File: src/rtl/salamander_pkg.sv
// Shared definitions for the data-memory block copy/fill engine.
package salamander_pkg;
    localparam int DEF_DATA_SIZE = 8;
    localparam int DEF_ADDR_SIZE = 5;

    localparam logic MODE_COPY = 1'b0;
    localparam logic MODE_FILL = 1'b1;

    typedef enum logic [1:0] {
        IDLE  = 2'd0,
        READ  = 2'd1,
        WRITE = 2'd2,
        DONE  = 2'd3
    } dma_state_t;
endpackage

File: src/rtl/data_mem_dma.sv
// Block copy/fill engine in front of the single-port data memory; the CPU port
// passes through whenever the engine is not busy.
module data_mem_dma
    import salamander_pkg::*;
#(
    parameter int DATA_SIZE = DEF_DATA_SIZE,
    parameter int ADDR_SIZE = DEF_ADDR_SIZE
) (
    input  logic                 clk,
    input  logic                 rstn,
    input  logic                 start,
    input  logic                 mode,
    input  logic [ADDR_SIZE-1:0] src,
    input  logic [ADDR_SIZE-1:0] dst,
    input  logic [ADDR_SIZE:0]   len,
    input  logic [DATA_SIZE-1:0] fill_val,
    output logic                 busy,
    output logic                 done,
    input  logic                 cpu_w,
    input  logic [ADDR_SIZE-1:0] cpu_addr,
    input  logic [DATA_SIZE-1:0] cpu_data_wr,
    output logic [DATA_SIZE-1:0] cpu_data_rd,
    output logic                 mem_w,
    output logic [ADDR_SIZE-1:0] mem_addr,
    output logic [DATA_SIZE-1:0] mem_data_wr,
    input  logic [DATA_SIZE-1:0] mem_data_rd
);
    dma_state_t           state, state_n;
    logic [ADDR_SIZE-1:0] src_ptr, dst_ptr;
    logic [ADDR_SIZE:0]   cnt;
    logic                 mode_r;
    logic [DATA_SIZE-1:0] fill_r, data_r;

    always_ff @(posedge clk or negedge rstn) begin
        if (!rstn) begin
            state   <= IDLE;
            src_ptr <= '0;
            dst_ptr <= '0;
            cnt     <= '0;
            mode_r  <= MODE_COPY;
            fill_r  <= '0;
            data_r  <= '0;
        end else begin
            state <= state_n;
            case (state)
                IDLE: if (start) begin
                    src_ptr <= src;
                    dst_ptr <= dst;
                    cnt     <= len;
                    mode_r  <= mode;
                    fill_r  <= fill_val;
                end
                READ: begin
                    data_r  <= mem_data_rd;
                    src_ptr <= src_ptr + ADDR_SIZE'(1);
                end
                WRITE: begin
                    dst_ptr <= dst_ptr + ADDR_SIZE'(1);
                    cnt     <= cnt - (ADDR_SIZE+1)'(1);
                end
                default: ;
            endcase
        end
    end

    // Port mux and next-state: passthrough is the default, the engine
    // overrides it only in READ/WRITE so CPU writes are dropped while busy.
    always_comb begin
        state_n     = state;
        busy        = 1'b0;
        done        = 1'b0;
        mem_w       = cpu_w;
        mem_addr    = cpu_addr;
        mem_data_wr = cpu_data_wr;
        case (state)
            IDLE: if (start) begin
                if (len == '0)             state_n = DONE;
                else if (mode == MODE_FILL) state_n = WRITE;
                else                       state_n = READ;
            end
            READ: begin
                busy        = 1'b1;
                mem_w       = 1'b0;
                mem_addr    = src_ptr;
                mem_data_wr = data_r;
                state_n     = WRITE;
            end
            WRITE: begin
                busy        = 1'b1;
                mem_w       = 1'b1;
                mem_addr    = dst_ptr;
                mem_data_wr = (mode_r == MODE_FILL) ? fill_r : data_r;
                if (cnt == (ADDR_SIZE+1)'(1)) state_n = DONE;
                else if (mode_r == MODE_COPY)  state_n = READ;
                else                           state_n = WRITE;
            end
            DONE: begin
                done    = 1'b1;
                state_n = IDLE;
            end
            default: state_n = IDLE;
        endcase
    end

    assign cpu_data_rd = mem_data_rd;
endmodule

File: config.mk
export PLATFORM = asap7
export DESIGN_NAME = data_mem_dma
export DESIGN_NICKNAME = d
export VERILOG_FILES = /design/src/rtl/salamander_pkg.sv /design/src/rtl/data_mem_dma.sv
export SDC_FILE = /design/constraint.sdc
export NUM_CORES = 1
export LEC_CHECK = 0
export ABC_AREA = 1
export BUFFER_PORTS_ARGS = -buffer_cell BUFx2_ASAP7_75t_R
export CORE_ASPECT_RATIO = 1.25
export CORE_UTILIZATION = 45
export CORNER = BC
export DETAILED_ROUTE_END_ITERATION = 16
export GPL_ROUTABILITY_DRIVEN = 0
export GPL_TIMING_DRIVEN = 0
export PLACE_DENSITY = 0.78
export SYNTH_ARGS = -nofsm -noshare
export SYNTH_HDL_FRONTEND = slang
export SYNTH_SLANG_ARGS = --single-unit
File: constraint.sdc
# times in ps, capacitances in fF
create_clock -name clk -period 560 [get_ports clk]
set_clock_uncertainty 20 [all_clocks]
set_input_delay 84 -clock clk [delete_from_list [all_inputs] [get_ports clk]]
set_output_delay 84 -clock clk [all_outputs]
set_load 5 [all_outputs]
==> flow_summary.yaml, run 1 <==
yosys:
  ys_types: 30
  netlist.area_leader.share_pct: 36.3
  seq_area_frac_synth_pct: 36.3
  yosys_warnings: 1
  ys_top_cells_by_area: "DFFASRHQNx1 (36%), NOR2x1 (10%), AO21x1 (10%)"
  synth_area_um2: 36.6
  syn_inst: 281
  yosys.area.top_type: "DFFASRHQNx1"
  ys_ff_latch: 35
  syn_area_per_cell_um2: 0.130
global_routing:
  grt.total_usage_pct: 8.19
  grt_overflow: 0
  grt_pass1_vias: 2820
  grt_pass1_wl_um: 1290
  grt_max_degree: 36
routing:
  wirelength_um: 784
  dr_total_vias: 2783
  drt_iter0_markers: 36
  viasPerCell: 5.93
  drt-pass1-iter-count: 2
  avgRoutedWirePerCell_um: 1.67
  drc_errors: 0
  ant_nets: 0
floorplan:
  initial_utilization_pct: 45.8
  fp.dieH_um: 12.1
  fp.dieArea_um2: 121
  fp.dieW_um: 10.1
  ios: 74
  coreArea_um2: 79.8
  row_count: 37
clocking:
  clock-sinks: 35
  cts_setup_buffers: 0
  htreeDepth: 2
  tritoncts: "built"
  hold_buffers: 0
  cts_buffers: 5
  cts_root_buffer: "BUFx2"
  clk_pin_slew_ps: 23
  clock_latency_ps: 38
  cts.repair.resized: 0
  cts_buffer_depth: 2
final_layout:
  seq_area_um2: 13.3
  fin_area_um2: 46.3
  fin_nets: 445
  multiInputGateArea_um2: 19.5
  area_growth_pct: 26.6
  drive_above_1_share_pct: 31.9
  antenna_cells: 0
  fillers: 482
timing:
  fmax_mhz: 3040
  tightest_slew_ps: 120
  slew_headroom_pct: 62.4
  period_minus_slack_ps: 329
  min_period_over_period_pct: 58.8
  hold_violations: 0
  setup_tns_ps: 0
  finalSetupViolations: 0
  slew_violations: 0
  rsz0062_at_grt: "false"
place:
  io_buffers: 73
  dpl_cell_area_um2: 45.5
  post-dp-hpwl_um: 629
hold_path:
  hold_class: "reg2reg"
critical_path:
  crit_required_ps: 456
  cp_max_fo: 10
  crit_arrival_ps: 225
  worstSetupStartpointType: "register"
  end_kind: "primary output"
  worstSetupPathType: "reg2out"
power_and_ir_drop:
  p_leak_nw: 22.4
  power_density_nw_per_um2: 16400
  ir_drop_v: 0.00322
  finalPower_w: 0.000761
run_status:
  status: "finished clean"
flow_run:
  cap_violations: 0
metrics by stage:
stage                     utilization (%)  std cells  worst slack, ps  hold slack (ps)
final                                58.0        469              231             22.5
after global routing                 58.0        469              221             23.9
after CTS                            58.0        469              230             22.1
after detailed placement             57.0        462              275             22.0
after global placement               57.0        462              275             21.1
after floorplan                         -        315              302             19.1
area by class of cell:
type,count,share of cell area [%]
multi-input combinational,194,42.1
sequential,35,28.7
timing repair buffer,73,11.5
buffer,20,4.76
tap,74,4.66
inverter,31,3.34
tie,35,3.31
clock buffer,7,1.67
routing by layer:
| layer | wire length [µm] | global-route usage, % | up-vias |
|---|---|---|---|
| M7 | 0 | 0 | - |
| M6 | 0 | 0 | 0 |
| M5 | 33 | 2.50 | 0 |
| M4 | 81 | 2.54 | 37 |
| M3 | 402 | 17.7 | 174 |
| M2 | 267 | 17.1 | 1462 |
| M1 | - | - | 1110 |
sequential cells by signal, summed over array words and instances (netlist names):
signal / flops
fill_r: 8
dst_ptr: 5
data_r: 8
cnt: 6
state: 2
src_ptr: 5
mode_r: 1
critical path, cell delays in order (launching register included):
cell         delay, ps
DFFASRHQNx1         45
BUFx6f              18
INVx4               12
NAND2x2             22
BUFx4f              25
AND3x1              22
NOR2x1              11
OAI21x1              6
BUFx2               21
cell usage in the layout (no fill, tap or decap), types with 13 or more instances in the layout:
| cell | netlist | layout |
|---|---|---|
| BUFx2 | 11 | 89 |
| NOR2x1 | 43 | 43 |
| AO21x1 | 42 | 42 |
| DFFASRHQNx1 | 35 | 35 |
| TIEHIx1 | 1 | 35 |
| INVx1 | 27 | 27 |
| NAND2x1 | 22 | 22 |
| OAI21x1 | 19 | 19 |
| AOI21x1 | 14 | 14 |
| AND3x1 | 13 | 13 |
where the power goes:
group	internal (W)	switching, W	total (W)
clock	0.0000321	0.0000306	0.0000627
combinational	0.000198	0.000291	0.000489
sequential	0.000163	0.0000460	0.000209
total	0.000393	0.000368	0.000761
path summary, 6_finish.rpt:
kind	from	end	slack, ps	cells past startpoint
worst max-delay path	state[1]$_DFFE_PN0P_	mem_data_wr[0]	231	8
worst min-delay path	cnt[3]$_DFFE_PN0P_	cnt[3]$_DFFE_PN0P_	22	1
worst max register to register	state[0]$_DFFE_PN0P_	src_ptr[3]$_DFFE_PN0P_	361	7
worst min register to register	cnt[3]$_DFFE_PN0P_	cnt[3]$_DFFE_PN0P_	22	1
max in group asynchronous	rstn	fill_r[2]$_DFFE_PN0P_	450	1
min in group asynchronous	rstn	cnt[1]$_DFFE_PN0P_	43	1
cells by family after synthesis:
kind of cell / synth area share [%]
other: 0.120
AND/OR/NAND/NOR: 24.9
buffers and inverters: 10.3
AO/OA/AOI/OAI: 28.0
XOR/XNOR: 0.439
flip-flops: 36.3
synth_stat cells:
cell type	count
INVx1	27
NAND2x2	2
OAI22x1	6
BUFx6f	4
BUFx2	11
INVx4	3
AOI211x1	2
OA21x2	6
NOR2x1	43
NAND2x1	22
OR2x2	4
NOR3x1	2
AND3x1	13
AND2x2	6
AND2x4	1
AO21x1	42
BUFx12f	2
NAND3x1	1
DFFASRHQNx1	35
OR4x1	1
TIEHIx1	1
XOR2x2	1
NOR2x2	2
BUFx3	2
BUFx4f	1
INVx5	1
AOI21x1	14
OAI21x1	19
OR3x1	1
AOI22x1	6
Note: power is estimated with default switching activity, not from simulation.
==> run 2, diff against run 1 <==
- PLACE_DENSITY: 0.78 -> 0.81
- clock period: 560 -> 270 ps (I/O delays scaled with it)
==> flow_summary.yaml, run 2 (synthesized netlist as in run 1, its figures left out) <==
critical_path:
  crit_required_ps: 210
  worstSetupStartpointType: "register"
  crit_arrival_ps: 204
  cp_max_fo: 8
  end_kind: "primary output"
  worstSetupPathType: "reg2out"
final_layout:
  drive_above_1_share_pct: 38.8
  antenna_cells: 0
  fillers: 430
  top_regs: "data_r (8), fill_r (8), cnt (6)"
  multiInputGateArea_um2: 19.8
  area_growth_pct: 36.4
  mostFrequentLayoutCells: "BUFx2 (99), AO21x1 (42), NOR2x1 (38), DFFASRHQNx1 (35), TIEHIx1 (35)"
  final_common_cell: "BUFx2"
  fin_nets: 480
  seq_area_um2: 13.3
place:
  io_buffers: 73
  post-dp-hpwl_um: 617
floorplan:
  row_count: 37
  fp.dieW_um: 10.1
  fp.dieArea_um2: 121
  coreArea_um2: 79.8
  initial_utilization_pct: 45.8
  ios: 74
  fp.dieH_um: 12.1
clocking:
  clk_pin_slew_ps: 23
  cts_root_buffer: "BUFx2"
  clock-sinks: 35
  tritoncts: "built"
  clock_latency_ps: 38
  htreeDepth: 2
  cts_buffers: 5
  cts_buffer_depth: 2
global_routing:
  grt_pass1_wl_um: 1350
  grt_overflow: 0
  grt.total_usage_pct: 8.42
  grt_max_degree: 36
  grt_pass1_vias: 3019
power_and_ir_drop:
  p_sw_share_pct: 46.9
  pwr-share-seq_pct: 25.8
  p_switching_w: 0.000794
  p_int_w: 0.000898
  p_comb_share_pct: 66.4
  finalPower_w: 0.00169
  power_density_nw_per_um2: 33900
  pwr-share-clk_pct: 7.7
  p_leak_nw: 25.4
  ir_drop_v: 0.00775
run_status:
  status: "finished with violations"
  violations: "hold timing"
timing:
  holdWs_ps: -7.98
  min_period_over_period_pct: 98.1
  period_minus_slack_ps: 265
  rsz0062_at_grt: "true"
  finalSetupViolations: 0
  fmax_mhz: 3780
  slew_headroom_pct: 57.7
  tightest_slew_ps: 135
  slew_violations: 0
  hold_violations: 9
routing:
  avgRoutedWirePerCell_um: 1.62
  wl_m2_um: 260
  dr_total_vias: 2950
  routed-wl-m4_um: 93
  viasPerCell: 5.85
  drc_errors: 0
  drt_iter0_markers: 26
  wirelength_um: 814
  drt-pass1-iter-count: 3
  ant_nets: 0
  wl_m3_um: 428
flow_run:
  cap_violations: 0
hold_path:
  hold_class: "in2async"
==> run 2: timing repair <==
item / 4_1_cts / 5_1_grt
endpoints found under the hold margin: 22 / 0
setup buffers: 5 / 6
resized for setup: 7 / 21
setup endpoints to repair: 14 / 14
hold buffers: 22 / 0
cloned: 0 / 2
pin swaps: 1 / 1
==> run 2: stage by stage <==
stage | util, % | TNS (ps) | setup slack (ps) | cell area (µm²) | std cells
after global routing | 62.5 | -4.35 | -2.74 | 49.9 | 504
after CTS | 60.9 | 0 | 0.735 | 48.6 | 496
after global placement | 57.0 | 0 | 29.9 | 45.5 | 462
final | 62.5 | 0 | 5.19 | 49.9 | 504
after floorplan | - | 0 | 55.8 | 38.0 | 315
after detailed placement | 57.0 | 0 | 28.3 | 45.5 | 462
==> run 2: worst paths after layout <==
kind	start	to	slack (ps)	depth (start not counted)
max reg2reg	state[0]$_DFFE_PN0P_	fill_r[6]$_DFFE_PN0P_	57	8
min in group clk	fill_val[0]	fill_r[0]$_DFFE_PN0P_	2	3
min	rstn	cnt[1]$_DFFE_PN0P_	-8	1
max in group asynchronous	rstn	fill_r[3]$_DFFE_PN0P_	200	1
min reg2reg	cnt[3]$_DFFE_PN0P_	cnt[3]$_DFFE_PN0P_	24	1
max	state[1]$_DFFE_PN0P_	mem_addr[0]	5	8
==> run 2: worst max-delay path: stages (launching register included) <==
cell,delay [ps]
DFFASRHQNx1,45
BUFx6f,16
INVx5,9
NAND2x2,13
BUFx6f,18
NOR2x2,9
AO21x1,19
AO21x1,17
BUFx3,17
==> run 2: layer usage <==
layer	global-route usage (%)	up-vias	share of wire (%)
M1	-	1180	-
M2	17.2	1559	32
M3	18.5	172	53
M4	2.71	39	11
M5	2.57	0	3.9
M6	0	0	0
M7	0	-	0
==> run 2: area by class of cell <==
| type | instances | area share (%) |
|---|---|---|
| sequential | 35 | 26.6 |
| multi-input combinational | 194 | 39.8 |
| clock buffer | 7 | 1.55 |
| inverter | 31 | 3.13 |
| buffer | 20 | 4.68 |
| tie | 35 | 3.07 |
| tap | 74 | 4.33 |
| timing repair buffer | 108 | 16.8 |
==> run 2: power by group through the flow <==
stage / Clock [W] / Combinational, W / Sequential [W]
5_1_grt: 0.000138 / 0.00117 / 0.000443
4_1_cts: 0.000132 / 0.00106 / 0.000432
6_report: 0.000131 / 0.00112 / 0.000437
3_5_place_dp: 0 / 0.00101 / 0.000439
2_1_floorplan: 0 / 0.000855 / 0.000427
3_3_place_gp: 0 / 0.00100 / 0.000438
==> run 3, diff against run 2 <==
- PLACE_DENSITY: 0.81 -> 0.71
- clock period: 270 -> 250 ps (I/O delays scaled with it)
==> flow_summary.yaml, run 3 (synthesized netlist as in run 1, its figures left out) <==
timing:
  hold_violations: 0
  fmax_mhz: 3860
  slew_violations: 0
  finalSetupViolations: 14
  rsz0062_at_grt: "true"
  fin_ws_ps: -9.34
  tightest_slew_ps: 117
  setup_tns_ps: -101
  period_minus_slack_ps: 259
  slew_headroom_pct: 63.3
  min_period_over_period_pct: 104
critical_path:
  crit_arrival_ps: 202
  worstSetupPathType: "reg2out"
  cp_max_fo: 8
  end_kind: "primary output"
  crit_required_ps: 193
  worstSetupStartpointType: "register"
  worst_path_dominant_cell_family: "buffers and inverters"
  cp.buffers_inverters: 3
  critPathMaxStageDelay_ps: 46
  path_common_cell: "AO21x1"
  slowest_stage: "DFFASRHQNx1"
  worstPathCellList: "BUFx12, NAND2x2, BUFx6f, NOR2x2, AO21x1, AO21x1, BUFx3"
global_routing:
  grt_pass1_vias: 3040
  grt_pass1_wl_um: 1370
  grt_max_degree: 36
  grt.total_usage_pct: 8.66
  grt_overflow: 0
power_and_ir_drop:
  power_density_nw_per_um2: 36700
  ir_drop_v: 0.00921
  p_leak_nw: 27.2
  finalPower_w: 0.00190
final_layout:
  fin_nets: 497
  mostFrequentLayoutCells: "BUFx2 (102), AO21x1 (41), NOR2x1 (38), BUFx3 (36)"
  final_common_cell: "BUFx2"
  antenna_cells: 0
  top_regs: "data_r (8), fill_r (8), cnt (6)"
  instances_no_fill: 522
  drive_above_1_share_pct: 41.7
  area_growth_pct: 41.6
  finish.utilization_pct: 64.8
floorplan:
  initial_utilization_pct: 45.8
  fp.dieArea_um2: 121
  row_count: 37
  coreArea_um2: 79.8
  ios: 74
  fp.dieH_um: 12.1
  fp.dieW_um: 10.1
run_status:
  status: "finished with violations"
  violations: "setup timing"
routing:
  wirelength_um: 826
  ant_nets: 0
  drt_iter0_markers: 38
  dr_total_vias: 3062
  drt-pass1-iter-count: 2
  viasPerCell: 5.87
  drc_errors: 0
  avgRoutedWirePerCell_um: 1.58
hold_path:
  hold_class: "in2reg"
clocking:
  cts_buffers: 5
  htreeDepth: 2
  tritoncts: "built"
  cts_buffer_depth: 2
  clock_latency_ps: 38
  clock-sinks: 35
  cts_root_buffer: "BUFx2"
  clk_pin_slew_ps: 25
place:
  place_inst: 462
  post-dp-hpwl_um: 622
  io_buffers: 73
flow_run:
  cap_violations: 0
## run 3: cell count changes in the layout (fill, tap and decap cells not counted), sizes merged
cell / before / now
BUF: 135 / 153
## run 3: worst paths after layout
kind,end,slack (ps),depth (start not counted),from
worst max-delay path,mem_addr[4],-9,7,state[0]$_DFFE_PN0P_
worst min-delay path,cnt[0]$_DFFE_PN0P_,1,4,len[0]
worst max register to register,src_ptr[3]$_DFFE_PN0P_,38,8,state[0]$_DFFE_PN0P_
worst min register to register,cnt[3]$_DFFE_PN0P_,21,1,cnt[3]$_DFFE_PN0P_
max in group asynchronous,src_ptr[2]$_DFFE_PN0P_,177,2,rstn
min in group asynchronous,data_r[3]$_DFFE_PN0P_,8,2,rstn
## run 3: cell type report
cell class,instances,area [µm²]
Buffer,20,2.45
Clock buffer,8,0.744
Fill cell,478,28.1
Inverter,31,1.63
Multi-Input combinational cell,194,19.9
Sequential cell,35,13.3
Tap cell,74,2.16
Tie cell,35,1.53
Timing Repair Buffer,125,10.1
## run 3: stage by stage
step	hold WS [ps]	worst slack [ps]	instance area (µm²)
floorplan	0.597	38.8	38.0
global placement	20.3	11.3	45.5
detailed placement	21.2	12.0	45.5
CTS	1.27	-6.14	51.5
global route	0.198	-15.9	51.7
finish	1.30	-9.34	51.7
## run 3: tightest hold or removal path: stages
cell	delay, ps
BUFx2	10
BUFx2	13
NOR2x1	8
OAI22x1	6
## run 3: power breakdown
part / leakage (nW) / internal [W] / switching, W
clock network: 0.533 / 0.0000640 / 0.0000702
registers: 4.07 / 0.000365 / 0.000107
logic: 22.7 / 0.000596 / 0.000699
## run 3: timing repair
item                                    4_1_cts  5_1_grt
resized for setup                            36        3
hold endpoints to repair                     34        0
gates cloned                                  1        0
setup buffers                                23        2
endpoints found under the setup margin       14       15
pin swaps                                     6        2
hold buffers                                 26        0
## run 3: layer usage
layer | GRT usage (%) | vias up | routed length (µm)
M6 | 0 | 0 | 0
M1 | - | 1215 | -
M7 | 0 | - | 0
M5 | 2.91 | 0 | 38
M2 | 17.7 | 1645 | 271
M3 | 19.2 | 160 | 436
M4 | 2.27 | 42 | 80
